File: src/rtl/result_buffer_pkg.sv
// Shared types and sizes for the result buffer and its flush controller.
package VSTypes;
  localparam int RB_SIZE   = 16;
  localparam int RB_IDX_W  = 4;
  localparam int RB_DATA_W = 32;

  typedef enum logic [1:0] {
    IDLE  = 2'd0,
    FLUSH = 2'd1,
    DONE  = 2'd2
  } RBStateType;

  typedef struct packed {
    logic [RB_DATA_W-1:0] data;
    logic                 valid;
  } RBReadRespType;
endpackage

File: src/rtl/result_buffer_if.sv
// Bus bundle of the result buffer: writeback, invalidate, two read ports,
// valid vector, count and flush handshake. master drives, slave is the buffer.
interface result_buffer_if #(
  parameter int RB_DEPTH   = VSTypes::RB_SIZE,
  parameter int DATA_WIDTH = VSTypes::RB_DATA_W
);
  localparam int IW = $clog2(RB_DEPTH);
  localparam int CW = IW + 1;

  logic                  WrEnIn;
  logic [IW-1:0]         WrIdxIn;
  logic [DATA_WIDTH-1:0] WrDataIn;
  logic                  InvEnIn;
  logic [IW-1:0]         InvIdxIn;
  logic                  rs1_RB_ReadEn;
  logic [IW-1:0]         rs1_RB_IdxIn;
  logic                  rs2_RB_ReadEn;
  logic [IW-1:0]         rs2_RB_IdxIn;
  logic [DATA_WIDTH-1:0] Rd1DataOut;
  logic                  Rd1ValidOut;
  logic [DATA_WIDTH-1:0] Rd2DataOut;
  logic                  Rd2ValidOut;
  logic [RB_DEPTH-1:0]   RB_ValidOut;
  logic                  FlushReqIn;
  logic                  BusyOut;
  logic                  FlushDoneOut;
  logic [CW-1:0]         CountOut;

  modport master (
    output WrEnIn, WrIdxIn, WrDataIn, InvEnIn, InvIdxIn,
           rs1_RB_ReadEn, rs1_RB_IdxIn, rs2_RB_ReadEn, rs2_RB_IdxIn, FlushReqIn,
    input  Rd1DataOut, Rd1ValidOut, Rd2DataOut, Rd2ValidOut,
           RB_ValidOut, BusyOut, FlushDoneOut, CountOut
  );

  modport slave (
    input  WrEnIn, WrIdxIn, WrDataIn, InvEnIn, InvIdxIn,
           rs1_RB_ReadEn, rs1_RB_IdxIn, rs2_RB_ReadEn, rs2_RB_IdxIn, FlushReqIn,
    output Rd1DataOut, Rd1ValidOut, Rd2DataOut, Rd2ValidOut,
           RB_ValidOut, BusyOut, FlushDoneOut, CountOut
  );
endinterface

File: src/rtl/result_buffer_flush_ctrl.sv
// Flush sequencer: walks cnt over every entry (one clear per cycle),
// then spends one cycle in DONE before returning to IDLE.
module rb_flush_ctrl import VSTypes::*; #(
  parameter  int DEPTH = RB_SIZE,
  localparam int IW    = $clog2(DEPTH)
) (
  input  logic          clk,
  input  logic          rst,
  input  logic          flush_req,
  output RBStateType    state,
  output logic [IW-1:0] cnt,
  output logic          clr_en,
  output logic          busy,
  output logic          done
);
  localparam logic [IW-1:0] LAST = IW'(DEPTH - 1);

  RBStateType    r_state;
  logic [IW-1:0] r_cnt;
  logic          r_busy;
  logic          r_done;

  // State, entry counter and registered handshake outputs.
  always_ff @(posedge clk) begin
    if (rst) begin
      r_state <= IDLE;
      r_cnt   <= '0;
      r_busy  <= 1'b0;
      r_done  <= 1'b0;
    end else begin
      case (r_state)
        IDLE: if (flush_req) begin
          r_state <= FLUSH;
          r_cnt   <= '0;
          r_busy  <= 1'b1;
        end
        FLUSH: begin
          r_cnt <= r_cnt + IW'(1);
          if (r_cnt == LAST) begin
            r_state <= DONE;
            r_done  <= 1'b1;
          end
        end
        DONE: begin
          r_state <= IDLE;
          r_busy  <= 1'b0;
          r_done  <= 1'b0;
        end
        default: begin
          r_state <= IDLE;
          r_busy  <= 1'b0;
          r_done  <= 1'b0;
        end
      endcase
    end
  end

  assign state  = r_state;
  assign cnt    = r_cnt;
  assign clr_en = (r_state == FLUSH);
  assign busy   = r_busy;
  assign done   = r_done;
endmodule

File: src/rtl/result_buffer.sv
// Result buffer: RB_DEPTH reusable results with per-entry valid bits,
// two registered read ports, a live-entry count and a sequenced flush.
// Optional feature: define RB_WR_BYPASS_EN to forward a same-cycle write
// to a read of the same index.
module result_buffer import VSTypes::*; #(
  parameter int RB_DEPTH   = RB_SIZE,
  parameter int DATA_WIDTH = RB_DATA_W
) (
  input logic           ClockIn,
  input logic           ResetIn,
  result_buffer_if.slave bus
);
  localparam int IW = $clog2(RB_DEPTH);
  localparam int CW = IW + 1;
`ifdef RB_WR_BYPASS_EN
  localparam bit BYPASS = 1'b1;
`else
  localparam bit BYPASS = 1'b0;
`endif

  logic [DATA_WIDTH-1:0] r_data [RB_DEPTH];
  logic [RB_DEPTH-1:0]   r_valid;
  logic [CW-1:0]         r_count;
  logic [DATA_WIDTH-1:0] r_rd_data [2];
  logic                  r_rd_vld  [2];

  RBStateType    w_state;
  logic [IW-1:0] w_cnt;
  logic          w_clr_en, w_busy, w_done, w_idle;
  logic          w_wr, w_inv, w_inc, w_dec;
  logic          w_ren  [2];
  logic [IW-1:0] w_ridx [2];

  rb_flush_ctrl #(.DEPTH(RB_DEPTH)) u_ctrl (
    .clk(ClockIn), .rst(ResetIn), .flush_req(bus.FlushReqIn),
    .state(w_state), .cnt(w_cnt), .clr_en(w_clr_en),
    .busy(w_busy), .done(w_done)
  );

  // Updates are only accepted while idle; FLUSH and DONE drop them.
  assign w_idle    = (w_state == IDLE);
  assign w_wr      = bus.WrEnIn  & w_idle;
  assign w_inv     = bus.InvEnIn & w_idle;
  assign w_ren[0]  = bus.rs1_RB_ReadEn;
  assign w_ren[1]  = bus.rs2_RB_ReadEn;
  assign w_ridx[0] = bus.rs1_RB_IdxIn;
  assign w_ridx[1] = bus.rs2_RB_IdxIn;

  // Count deltas: a same-index write cancels the invalidate's decrement.
  assign w_inc = w_wr & ~r_valid[bus.WrIdxIn];
  assign w_dec = (w_inv & r_valid[bus.InvIdxIn] &
                  ~(w_wr & (bus.WrIdxIn == bus.InvIdxIn))) |
                 (w_clr_en & r_valid[w_cnt]);

  // Data storage; deliberately not reset.
  always_ff @(posedge ClockIn) begin
    if (w_wr) r_data[bus.WrIdxIn] <= bus.WrDataIn;
  end

  // Valid bits; the write is applied last so it wins over an invalidate.
  always_ff @(posedge ClockIn) begin
    if (ResetIn) begin
      r_valid <= '0;
    end else begin
      if (w_clr_en) r_valid[w_cnt]        <= 1'b0;
      if (w_inv)    r_valid[bus.InvIdxIn] <= 1'b0;
      if (w_wr)     r_valid[bus.WrIdxIn]  <= 1'b1;
    end
  end

  // Live-entry count, saturating at both ends.
  always_ff @(posedge ClockIn) begin
    if (ResetIn)
      r_count <= '0;
    else if (w_inc && !w_dec && r_count != CW'(RB_DEPTH))
      r_count <= r_count + CW'(1);
    else if (w_dec && !w_inc && r_count != '0)
      r_count <= r_count - CW'(1);
  end

  // Registered read ports; data holds when the port is not enabled.
  always_ff @(posedge ClockIn) begin
    for (int p = 0; p < 2; p++) begin
      if (ResetIn) begin
        r_rd_data[p] <= '0;
        r_rd_vld[p]  <= 1'b0;
      end else if (w_ren[p]) begin
        if (BYPASS && w_wr && (bus.WrIdxIn == w_ridx[p])) begin
          r_rd_data[p] <= bus.WrDataIn;
          r_rd_vld[p]  <= 1'b1;
        end else begin
          r_rd_data[p] <= r_data[w_ridx[p]];
          r_rd_vld[p]  <= r_valid[w_ridx[p]] & w_idle;
        end
      end else begin
        r_rd_vld[p] <= 1'b0;
      end
    end
  end

  assign bus.Rd1DataOut   = r_rd_data[0];
  assign bus.Rd1ValidOut  = r_rd_vld[0];
  assign bus.Rd2DataOut   = r_rd_data[1];
  assign bus.Rd2ValidOut  = r_rd_vld[1];
  assign bus.RB_ValidOut  = (w_state == FLUSH) ? '0 : r_valid;
  assign bus.CountOut     = r_count;
  assign bus.BusyOut      = w_busy;
  assign bus.FlushDoneOut = w_done;
endmodule

File: src/flat_wrapper.sv
// flat-port wrapper written by rule: the top's interface ports become plain ports
module result_buffer_flat import VSTypes::*;
#(
  parameter int RB_DEPTH   = RB_SIZE,
  parameter int DATA_WIDTH = RB_DATA_W
)
  (ClockIn, ResetIn, bus_WrEnIn, bus_WrIdxIn, bus_WrDataIn, bus_InvEnIn, bus_InvIdxIn, bus_rs1_RB_ReadEn, bus_rs1_RB_IdxIn, bus_rs2_RB_ReadEn, bus_rs2_RB_IdxIn, bus_FlushReqIn, bus_Rd1DataOut, bus_Rd1ValidOut, bus_Rd2DataOut, bus_Rd2ValidOut, bus_RB_ValidOut, bus_BusyOut, bus_FlushDoneOut, bus_CountOut);
  result_buffer_if #(.RB_DEPTH(RB_DEPTH), .DATA_WIDTH(DATA_WIDTH)) bus_i ();
  input logic ClockIn;
  input logic ResetIn;
  input wire logic [$bits(bus_i.WrEnIn)-1:0] bus_WrEnIn;
  input wire logic [$bits(bus_i.WrIdxIn)-1:0] bus_WrIdxIn;
  input wire logic [$bits(bus_i.WrDataIn)-1:0] bus_WrDataIn;
  input wire logic [$bits(bus_i.InvEnIn)-1:0] bus_InvEnIn;
  input wire logic [$bits(bus_i.InvIdxIn)-1:0] bus_InvIdxIn;
  input wire logic [$bits(bus_i.rs1_RB_ReadEn)-1:0] bus_rs1_RB_ReadEn;
  input wire logic [$bits(bus_i.rs1_RB_IdxIn)-1:0] bus_rs1_RB_IdxIn;
  input wire logic [$bits(bus_i.rs2_RB_ReadEn)-1:0] bus_rs2_RB_ReadEn;
  input wire logic [$bits(bus_i.rs2_RB_IdxIn)-1:0] bus_rs2_RB_IdxIn;
  input wire logic [$bits(bus_i.FlushReqIn)-1:0] bus_FlushReqIn;
  output wire logic [$bits(bus_i.Rd1DataOut)-1:0] bus_Rd1DataOut;
  output wire logic [$bits(bus_i.Rd1ValidOut)-1:0] bus_Rd1ValidOut;
  output wire logic [$bits(bus_i.Rd2DataOut)-1:0] bus_Rd2DataOut;
  output wire logic [$bits(bus_i.Rd2ValidOut)-1:0] bus_Rd2ValidOut;
  output wire logic [$bits(bus_i.RB_ValidOut)-1:0] bus_RB_ValidOut;
  output wire logic [$bits(bus_i.BusyOut)-1:0] bus_BusyOut;
  output wire logic [$bits(bus_i.FlushDoneOut)-1:0] bus_FlushDoneOut;
  output wire logic [$bits(bus_i.CountOut)-1:0] bus_CountOut;
  assign bus_i.WrEnIn = bus_WrEnIn;
  assign bus_i.WrIdxIn = bus_WrIdxIn;
  assign bus_i.WrDataIn = bus_WrDataIn;
  assign bus_i.InvEnIn = bus_InvEnIn;
  assign bus_i.InvIdxIn = bus_InvIdxIn;
  assign bus_i.rs1_RB_ReadEn = bus_rs1_RB_ReadEn;
  assign bus_i.rs1_RB_IdxIn = bus_rs1_RB_IdxIn;
  assign bus_i.rs2_RB_ReadEn = bus_rs2_RB_ReadEn;
  assign bus_i.rs2_RB_IdxIn = bus_rs2_RB_IdxIn;
  assign bus_i.FlushReqIn = bus_FlushReqIn;
  assign bus_Rd1DataOut = bus_i.Rd1DataOut;
  assign bus_Rd1ValidOut = bus_i.Rd1ValidOut;
  assign bus_Rd2DataOut = bus_i.Rd2DataOut;
  assign bus_Rd2ValidOut = bus_i.Rd2ValidOut;
  assign bus_RB_ValidOut = bus_i.RB_ValidOut;
  assign bus_BusyOut = bus_i.BusyOut;
  assign bus_FlushDoneOut = bus_i.FlushDoneOut;
  assign bus_CountOut = bus_i.CountOut;
  result_buffer #(.RB_DEPTH(RB_DEPTH), .DATA_WIDTH(DATA_WIDTH)) u_core (.ClockIn(ClockIn), .ResetIn(ResetIn), .bus(bus_i));
endmodule
File: config.mk
export PLATFORM = asap7
export DESIGN_NAME = result_buffer_flat
export DESIGN_NICKNAME = d
export VERILOG_FILES = /design/src/rtl/result_buffer_pkg.sv /design/src/rtl/result_buffer_if.sv /design/src/rtl/result_buffer_flush_ctrl.sv /design/src/rtl/result_buffer.sv /design/src/flat_wrapper.sv
export SDC_FILE = /design/constraint.sdc
export NUM_CORES = 1
export LEC_CHECK = 0
export BUFFER_PORTS_ARGS = -buffer_cell BUFx4_ASAP7_75t_R
export CAP_MARGIN = 20
export CORE_AREA = 1 1 39 39.2
export CORNER = BC
export CTS_CLUSTER_SIZE = 24
export DETAILED_ROUTE_END_ITERATION = 8
export DIE_AREA = 0 0 40 40.2
export GPL_TIMING_DRIVEN = 0
export PLACE_DENSITY = 0.51
export REMOVE_ABC_BUFFERS = 1
export SLEW_MARGIN = 20
export SYNTH_ARGS = -nofsm -noshare
export SYNTH_HDL_FRONTEND = slang
export SYNTH_HIERARCHICAL = 1
export SYNTH_MINIMUM_KEEP_SIZE = 0
export SYNTH_SLANG_ARGS = --single-unit
File: constraint.sdc
# times in ps, capacitances in fF
create_clock -name ClockIn -period 650 [get_ports ClockIn]
set_input_delay 0 -clock ClockIn [delete_from_list [all_inputs] [get_ports ClockIn]]
set_output_delay 0 -clock ClockIn [all_outputs]
set_load 0.5 [all_outputs]
# --- After elaboration in Yosys (flattened, before gate mapping) ---
# Memory sizes are Yosys's and may differ from the RTL's.
# Cells that the tools add are included.
classes:
  reduce_logical: 17
  n_bitwise: 25
  add_sub_neg: 3
  mux: 55
  n_eq_ne: 6
  magnitude_cmp: 8
ops:
  columns: ["operator", "n"]
  rows:
  - ["16-bit 2-to-1 mux", 6]
  - ["32-bit 2-to-1 mux", 2]
  - ["16-bit AND", 2]
  - ["16-bit inverter", 2]
  - ["1-bit 2-to-1 mux", 30]
  - ["4-bit by 5-bit less-than comparator with 1-bit output, second input constant", 5]
  - ["1-bit binary-select mux with 4-bit select", 5]
  - ["16-bit bitwise OR", 1]
  - ["1-bit demux with 4-bit select", 3]
  - ["4-bit by 1-bit >= comparator with 1-bit output, second input constant", 3]
  - ["5-bit 2-to-1 mux", 2]
  - ["1-bit AND", 9]
  - ["4-bit one-hot mux with 2 select lines", 1]
  - ["2-bit AND reduction", 4]
  - ["1-bit logical AND", 7]
  - ["1-bit bitwise OR", 7]
  - ["5-bit by 1-bit adder with 5-bit output, second input constant", 1]
  - ["5-bit != test, second input constant", 1]
  - ["5-bit nonzero test", 1]
  - ["5-bit by 1-bit subtractor with 5-bit output, second input constant", 1]
  - ["4-bit by 1-bit adder with 4-bit output, second input constant", 1]
  - ["4-bit equality test", 1]
  - ["4-bit equality test, second input constant", 1]
  - ["2-bit 2-to-1 mux", 2]
  - ["other kinds (9)", 16]
word_totals:
  n_memories: 3
  elab_cells: 123
  output_inout_bits: 89
  input_bits: 55
  ramBits: 578
  ff_bits: 29
mem_list:
  columns: ["name", "depth", "word_bits", "read_ports", "rd_ports_with_merged_regs", "wr", "line_no", "source"]
  rows:
  - ["u_core.r_data", 16, 32, 2, 0, 1, "result_buffer.sv:21", "logic [DATA_WIDTH-1:0] r_data [RB_DEPTH];"]
  - ["u_core.r_rd_data", 2, 32, 2, 0, 2, "result_buffer.sv:24", "logic [DATA_WIDTH-1:0] r_rd_data [2];"]
  - ["u_core.r_rd_vld", 2, 1, 2, 0, 2, "result_buffer.sv:25", "logic r_rd_vld [2];"]

# --- Longest topological paths before layout ---
# Gate-level depths: netlist (run 1).
depth:
  depth_word: 13
  mapped_depth: 15
  ltp_nobuf: 14

# --- Hierarchy ---
# Netlist (run 1), hierarchy kept.
modules_own_cells:
  columns: ["module", "area_each_um2", "seq_area_each_um2", "n_inst", "cells_per_inst"]
  rows:
  - ["result_buffer", 494.962, 174.668, 1, 4304]
  - ["rb_flush_ctrl", 5.570, 2.333, 1, 44]

# --- Worst setup path after synthesis (run 1) ---
# OpenSTA, ideal clock, no wires.
synth_timing:
  path_kind: "register -> register"
  from: "register u_core.u_ctrl.r_cnt[0] (netlist: u_core/u_ctrl/cnt[0])"
  to: "register u_core.r_count[3] (netlist: u_core/bus.CountOut[3])"
  setup_ps: 15.0
  n_path_buf: 0
  t_arrival_ps: 336.8
  t_required_ps: 635.0
  path_stages_with_launch: 15
  synth_period_minus_slack_ps: 351.8
  setup_slack_ps: 298.2
  cell_sequence: "DFFHQNx1 > INVx1 > INVx1 > OA211x2 > OA21x2 > OA211x2 > OR4x2 > NOR2x2 > INVx4 > FAx1 > FAx1 > INVx1 > OR3x1 > OA211x2 > AO21x2"
synth_between:
  elab_chain_cells: 8
synth_rtl:
  columns: ["element", "line_no", "source"]
  rows:
  - ["start, declared", "result_buffer_flush_ctrl.sv:19", "logic [IW-1:0] r_cnt;"]
  - ["start signal, assigned", "result_buffer_flush_ctrl.sv:38", "r_cnt <= r_cnt + IW'(1);"]
  - ["1-bit binary-select mux with 4-bit select (*)", "result_buffer.sv:53", "(w_clr_en & r_valid[w_cnt]);"]
  - ["1-bit 2-to-1 mux (implied by the code) (*)", "result_buffer.sv:53", null]
  - ["1-bit AND (*)", "result_buffer.sv:53", null]
  - ["1-bit bitwise OR (*)", "result_buffer.sv:52", "~(w_wr & (bus.WrIdxIn == bus.InvIdxIn))) |"]
  - ["1-bit logical NOT", "result_buffer.sv:75", "else if (w_inc && !w_dec && r_count != CW'(RB_DEPTH))"]
  - ["1-bit logical AND (2 in a row)", "result_buffer.sv:75", null]
  - ["5-bit 2-to-1 mux or 2-bit nonzero test (tied branches)", null, null]
  - ["end signal, assigned", "result_buffer.sv:76", "r_count <= r_count + CW'(1);"]
  - ["end signal, assigned", "result_buffer.sv:78", "r_count <= r_count - CW'(1);"]
  - ["end, declared", "result_buffer.sv:23", "logic [CW-1:0] r_count;"]
# Every way passes the cells marked *; elsewhere a longest branch is shown, timed or not. The select of a mux whose other input is x is not followed.
# A chain may end at the register's enable or synchronous reset.

# --- Worst setup path after layout (run 1) ---
layout_timing:
  from: "register u_core.u_ctrl.r_state[0] (netlist: u_core/u_ctrl/state[0])"
  to: "memory u_core/r_data[4][6] (netlist bit)"
layout_between:
  elab_chain_cells: 4
layout_rtl:
  columns: ["element", "line_no", "source"]
  rows:
  - ["start, declared", "result_buffer_flush_ctrl.sv:18", "RBStateType r_state;"]
  - ["start signal, assigned", "result_buffer_flush_ctrl.sv:26", "r_state <= IDLE;"]
  - ["start signal, assigned", "result_buffer_flush_ctrl.sv:33", "r_state <= FLUSH;"]
  - ["start signal, assigned", "result_buffer_flush_ctrl.sv:40", "r_state <= DONE;"]
  - ["2-bit logical NOT", "result_buffer.sv:41", "assign w_idle = (w_state == IDLE);"]
  - ["1-bit AND", "result_buffer.sv:42", "assign w_wr = bus.WrEnIn & w_idle;"]
  - ["1-bit 2-to-1 mux", "result_buffer.sv:57", "if (w_wr) r_data[bus.WrIdxIn] <= bus.WrDataIn;"]
  - ["1-bit 2-to-1 mux (implied by the code)", "result_buffer.sv:57", null]
  - ["end, declared", "result_buffer.sv:21", null]
# Every way passes these cells.

==> results.cfg, run 1 <==
[status]
outcome = finished clean

[setup_path]
end_kind = flip-flop
regToRegSetupSlack_ps = 254
setup.worst_path.start_class = flip-flop
cp_num_buf_inv = 4
cp_max_fo = 36
path_delay_family = simple AND/OR/NAND/NOR gates
critical_path_class = flip-flop to flip-flop
cp.arrival_ps = 463
crit_slowest_cell = AND4x2
critical-path-max-stage-delay_ps = 83
path_cells = INVx2 -> NOR2x1 -> AND4x2 -> AND2x2 -> BUFx16f -> BUFx16f -> NOR2x1 -> AO21x1 -> BUFx2
required_ps = 717

[die]
rows = 141
initial_utilization = 0.346
die_height_um = 40.2
io_pins = 144
dieArea_mm2 = 0.00161
fp.dieW_um = 40
core_area_mm2 = 0.00145

[drt]
wl_per_cell_um = 2.94
route.detailed.drc = 0
ant_nets = 0
drt_wl_total_um = 14100
vias = 38500
firstDrtPassIters = 4
routed_via_density = 8.02
drt_iter0_drc = 907

[sta]
fmax_mhz = 2530
hold_viol_final = 0
slew_headroom = 0.199
worst_pin_slew_ps = 256
min_period_ps = 396
maxSlewViolCount = 0
rsz0062_at_grt = false
setup_ws_ps = 254
setup_violations = 0
skew_ps = 7.09
post-route-period-util = 0.609

[clock_tree]
cts_tree = done
cts_max_level = 2
post-cts-setup-buffers = 0
clk_pin_slew_ps = 17
cts_root_buf = BUFx8
cts_inserted_buffers = 36
cts_max_path_buffers = 3
cts_sinks = 607
clk_latency_ps = 74

[yosys]
synthesis.area_um2 = 501
synth-xor-area-share = 0.00128
synth_comb_area_leader = compound AO/OA/AOI/OAI gates
synth_compound_area_frac = 0.320
ys_seq_area_frac = 0.354
synthAdderAreaFrac = 0.000816
yosysWarnings = 34
ys_ff_latch = 607
synthDistinctLibCells = 36
syn_avg_cell_area_um2 = 0.115
synth-simple-area-share = 0.220
synthCells = 4348

[final_layout]
antenna_cells = 0
syn2layout_area_growth_pct = 9.70
fin_nets = 4483
fin_util = 0.380
drive_above_1_share = 0.301
final_cell_count_no_fill = 4802
layout_commonest_cell = AO21x1
final_cell_mix = AO21x1 (837), DFFHQNx1 (607), OA211x2 (502), INVx1 (497), NOR2x1 (472)

[worst_hold_path]
hold_path_class = input port to flip-flop

[placement]
post-place-ws_ps = 261
io_buffers = 143
dpl.hpwl_um = 8100
dp_cells = 4508
routabilityCongestion = 0.534

[global_routing]
grt_pass1_vias = 33000
grt_remaining_overflow = 0
grt_max_degree = 103
grtUsageTotal = 0.101
grt_pass1_wl_um = 20100

[job]
cap_viol_max_count = 0

[pwr]
powerDensity_mw_per_mm2 = 8920
power.leakage_uw = 0.349
ir_worst_vdd_mv = 2.50
finalPower_uw = 4900
-- metrics by stage --
step | cell area [um^2] | hold slack, ps | setup TNS, ps
floorplan | 470 | -5.27 | 0
global placement | 495 | 28.1 | -17071
detailed placement | 517 | 25.8 | 0
CTS | 548 | 0.0372 | 0
global route | 549 | 3.94 | 0
finish | 549 | 9.52 | 0
-- worst reg2reg max path, stage by stage, from the launching register on --
cell      delay [ps]
DFFHQNx1          55
INVx2             21
NOR2x1            39
AND4x2            88
AND2x2            79
BUFx16f           33
BUFx16f           22
NOR2x1            23
AO21x1            17
BUFx2             13
-- cell usage after synthesis --
master,n,area (um^2)
OAI21x1,1,0.117
INVx2,2,0.117
AOI221x1,11,2.25
FAx1,2,0.408
OA33x2,1,0.146
OR2x6,1,0.175
OR3x1,76,6.65
BUFx3,4,0.350
NOR3x1,2,0.321
BUFx12f,1,0.262
OR3x2,1,0.102
INVx1,504,22.0
BUFx2,397,28.9
AND5x1,1,0.117
NAND2x1,370,32.4
NOR2x1,473,41.4
OA21x2,146,14.9
XNOR2x2,4,0.642
NAND3x1,2,0.321
BUFx4f,3,0.350
OAI22x1,64,9.33
AND2x2,150,13.1
OR4x1,6,0.612
AO21x1,837,73.2
AO221x1,6,0.875
INVx4,1,0.0875
AOI21x1,6,0.700
BUFx6f,1,0.146
NOR2x2,3,0.437
DFFHQNx1,607,177
AND3x1,146,12.8
OR2x2,2,0.175
AO21x2,2,0.204
OA211x2,502,58.6
OR4x2,1,0.117
AND4x1,12,1.22
-- routing by layer --
metal | vias to the layer above | GRT usage | wire length [um]
M4 | 139 | 0.0156 | 931
M3 | 1839 | 0.206 | 6750
M5 | 0 | 0.00966 | 165
M7 | - | 0 | 0
M1 | 14800 | - | -
M2 | 21800 | 0.256 | 6270
M6 | 0 | 0 | 0
-- worst paths after layout --
path / start / end / cells after the start
worst min-delay path: bus_WrDataIn[22] / u_core/r_data[7][22] / 6
worst max-delay path: u_core/u_ctrl/state[0] / u_core/r_data[4][6] / 9
worst max register to register: u_core/u_ctrl/state[0] / u_core/r_data[4][6] / 9
worst min register to register: u_core/r_rd_data[1][16] / u_core/r_rd_data[1][16] / 1
-- logic make-up (layout without fill, tap and decap cells) --
family,count (synthesis),in the layout
fa+ha+maj,2,2
compound gates,1576,1576
buf+inv,913,1014
flops,607,607
simple gates,1246,1246
xor+xnor,4,4
-- power by group --
| group | switching, uW | internal (uW) | total [uW] |
|---|---|---|---|
| combinational | 600 | 888 | 1490 |
| clock | 531 | 618 | 1150 |
| sequential | 297 | 1960 | 2260 |
| total | 1430 | 3470 | 4900 |
-- state kept, by name, indices dropped and copies added (netlist names) --
| register | cells |
|---|---|
| u_core/u_ctrl/done | 1 |
| u_core/u_ctrl/busy | 1 |
| u_core/u_ctrl/state | 2 |
| u_core/r_rd_data | 64 |
| u_core/r_rd_vld | 2 |
| u_core/r_data | 512 |
| u_core/r_valid | 16 |
| u_core/u_ctrl/cnt | 4 |
| u_core/bus.CountOut | 5 |
-- area by class of cell --
type	count	area, um^2
Clock inverter	4	0.408
Sequential cell	607	177
Inverter	507	22.4
Clock buffer	57	14.4
Multi-Input combinational cell	2828	272
Tap cell	353	10.3
Timing Repair Buffer	446	53.1
Fill cell	7242	896
-- what timing repair did --
| item | 4_1_cts | 5_1_grt |
|---|---|---|
| hold endpoints to repair | 595 | 0 |
| hold buffers | 231 | 0 |
| setup endpoints to repair | 0 | 0 |
| resized for setup | 0 | 0 |
Note: power is estimated with default switching activity, not from simulation.
==> run 2, diff against run 1 <==
==> constraint.sdc (replaced) <==
# times in ps, capacitances in fF
create_clock -name ClockIn -period 380 [get_ports ClockIn]
set_input_delay 0 -clock ClockIn [delete_from_list [all_inputs] [get_ports ClockIn]]
set_output_delay 0 -clock ClockIn [all_outputs]
set_load 0.5 [all_outputs]
==> run 2 against run 1 <==
Hold slack lost 0.27 ps. Register-to-register slack lost 250 ps. Combinational power grew 71%. Largest power group unchanged. Design area is essentially flat. Critical path type unchanged. Critical endpoint is now u_core/r_data[15][22]. First-iteration DRC count shrank 2.5%. Clock power grew 70%.
==> results.cfg, run 2 (synthesized netlist as in run 1, its figures left out) <==
[status]
outcome = finished clean

[die]
core_area_mm2 = 0.00145
initial_utilization = 0.346
dieArea_mm2 = 0.00161
die_height_um = 40.2
io_pins = 144
fp.dieW_um = 40
rows = 141

[setup_path]
critical_path_class = flip-flop to flip-flop
end_kind = flip-flop
critical-path-max-stage-delay_ps = 80
cp.arrival_ps = 441
setup.worst_path.start_class = flip-flop
regToRegSetupSlack_ps = 8
crit_slowest_cell = AND4x2
cp_max_fo = 36
path_cells = INVx2 -> NOR2x2 -> AND4x2 -> AND3x2 -> BUFx16f -> BUFx16f -> NOR2x1 -> AO21x1
cp_common_cell = BUFx16f
required_ps = 449

[final_layout]
layout_commonest_cell = AO21x1
final_cell_count_no_fill = 4803
top_regs = u_core/r_data (512), u_core/r_rd_data (64), u_core/r_valid (16)
fin_nets = 4484
final_cell_mix = AO21x1 (837), DFFHQNx1 (607), OA211x2 (502), INVx1 (495), NOR2x1 (471)
regMostFlops = u_core/r_data
largest_reg_flops = 512
antenna_cells = 0
syn2layout_area_growth_pct = 9.74
drive_above_1_share = 0.302

[sta]
whs_ps = 9.26
setup_ws_ps = 8.01
skew_ps = 6.88
worst_pin_slew_ps = 247
setup_violations = 0
min_period_ps = 372
rsz0062_at_grt = false
post-route-period-util = 0.979
fmax_mhz = 2690
slew_headroom = 0.227
maxSlewViolCount = 0
hold_viol_final = 0

[pwr]
p_switching_uw = 2440
clkPwrFrac = 0.235
netSwitchingFraction = 0.292
ir_worst_vdd_mv = 4.26
power_frac_seq = 0.461
pwr-share-comb = 0.304
power.leakage_uw = 0.349
internal_power_uw = 5930
powerDensity_mw_per_mm2 = 15200

[clock_tree]
clk_latency_ps = 75
cts_max_level = 2
cts_tree = done
cts_sinks = 607
cts_inserted_buffers = 36
clk_pin_slew_ps = 17
cts_max_path_buffers = 3
cts_root_buf = BUFx8
post-cts-setup-buffers = 0

[job]
cap_viol_max_count = 0

[drt]
drt_iter0_drc = 884
m3WireLength_um = 6770
wl_m4_um = 904
routed_via_density = 8.00
firstDrtPassIters = 4
vias = 38400
wl_m2_um = 6340
route.detailed.drc = 0
drt_wl_total_um = 14200
ant_nets = 0
wl_per_cell_um = 2.95

[global_routing]
grt_pass1_vias = 33000
grt_max_degree = 103
grt_remaining_overflow = 0
grtUsageTotal = 0.101
grt_pass1_wl_um = 20100

[placement]
dpl.hpwl_um = 8100
post-place-ws_ps = -9.20
routabilityCongestion = 0.534
io_buffers = 143
dp_cells = 4508

[worst_hold_path]
hold_path_class = input port to flip-flop
-- run 2: cell count changes in the layout (fill, tap and decap cells not counted) --
cell,change
NOR2x1,-1
AND4x1,+1
INVx1,-2
INVx2,+2
NOR2x2,+1
-- run 2: path summary, 6_finish.rpt --
kind                        endpoint  depth (start not counted)                     from
max reg2reg    u_core/r_data[15][22]                          8   u_core/u_ctrl/state[0]
max            u_core/r_data[15][22]                          8   u_core/u_ctrl/state[0]
min             u_core/r_data[7][22]                          6         bus_WrDataIn[22]
min reg2reg  u_core/r_rd_data[1][16]                          1  u_core/r_rd_data[1][16]
-- run 2: repair_timing --
item | in CTS | in global routing
hold buffers | 231 | 0
setup endpoints to repair | 1 | 9
pin swaps | 0 | 2
resized for setup | 2 | 1
endpoints found under the hold margin | 595 | 0
gates cloned | 0 | 1
-- run 2: per-stage QoR --
step / cell area [um^2] / total power (uW) / TNS [ps] / util
2_1_floorplan: 470 / 5900 / -6113 / -
3_3_place_gp: 495 / 6450 / -90454 / 0.343
3_5_place_dp: 517 / 6370 / -10.0 / 0.358
4_1_cts: 549 / 8390 / 0 / 0.380
5_1_grt: 549 / 8610 / 0 / 0.380
6_report: 549 / 8370 / 0 / 0.380
-- run 2: metal layers --
metal  part of all wire  vias up  GRT usage
M7                    0        -          0
M4                0.064      136     0.0156
M2                 0.45    21800      0.256
M5                0.012        0    0.00966
M1                    -    14800          -
M3                 0.48     1754      0.206
M6                    0        0          0
-- run 2: area by class of cell --
type	instances	area [um^2]
Clock buffer	57	14.4
Clock inverter	4	0.408
Fill cell	7243	896
Inverter	507	22.4
Multi-Input combinational cell	2829	272
Sequential cell	607	177
Tap cell	353	10.3
Timing Repair Buffer	446	53.1
-- run 2: critical path, delay by kind of cell, from the launching register on --
| family | cells | cell delay (ps) |
|---|---|---|
| compound gates | 1 | 16 |
| flops | 1 | 55 |
| simple gates | 4 | 181 |
| buf+inv | 3 | 76 |
-- run 2: power by group through the flow --
stage / clock network (uW) / logic [uW] / registers (uW)
global route: 2060 / 2660 / 3900
CTS: 1990 / 2530 / 3870
global placement: 0 / 2510 / 3940
finish: 1960 / 2550 / 3860
floorplan: 0 / 2000 / 3900
detailed placement: 0 / 2430 / 3940
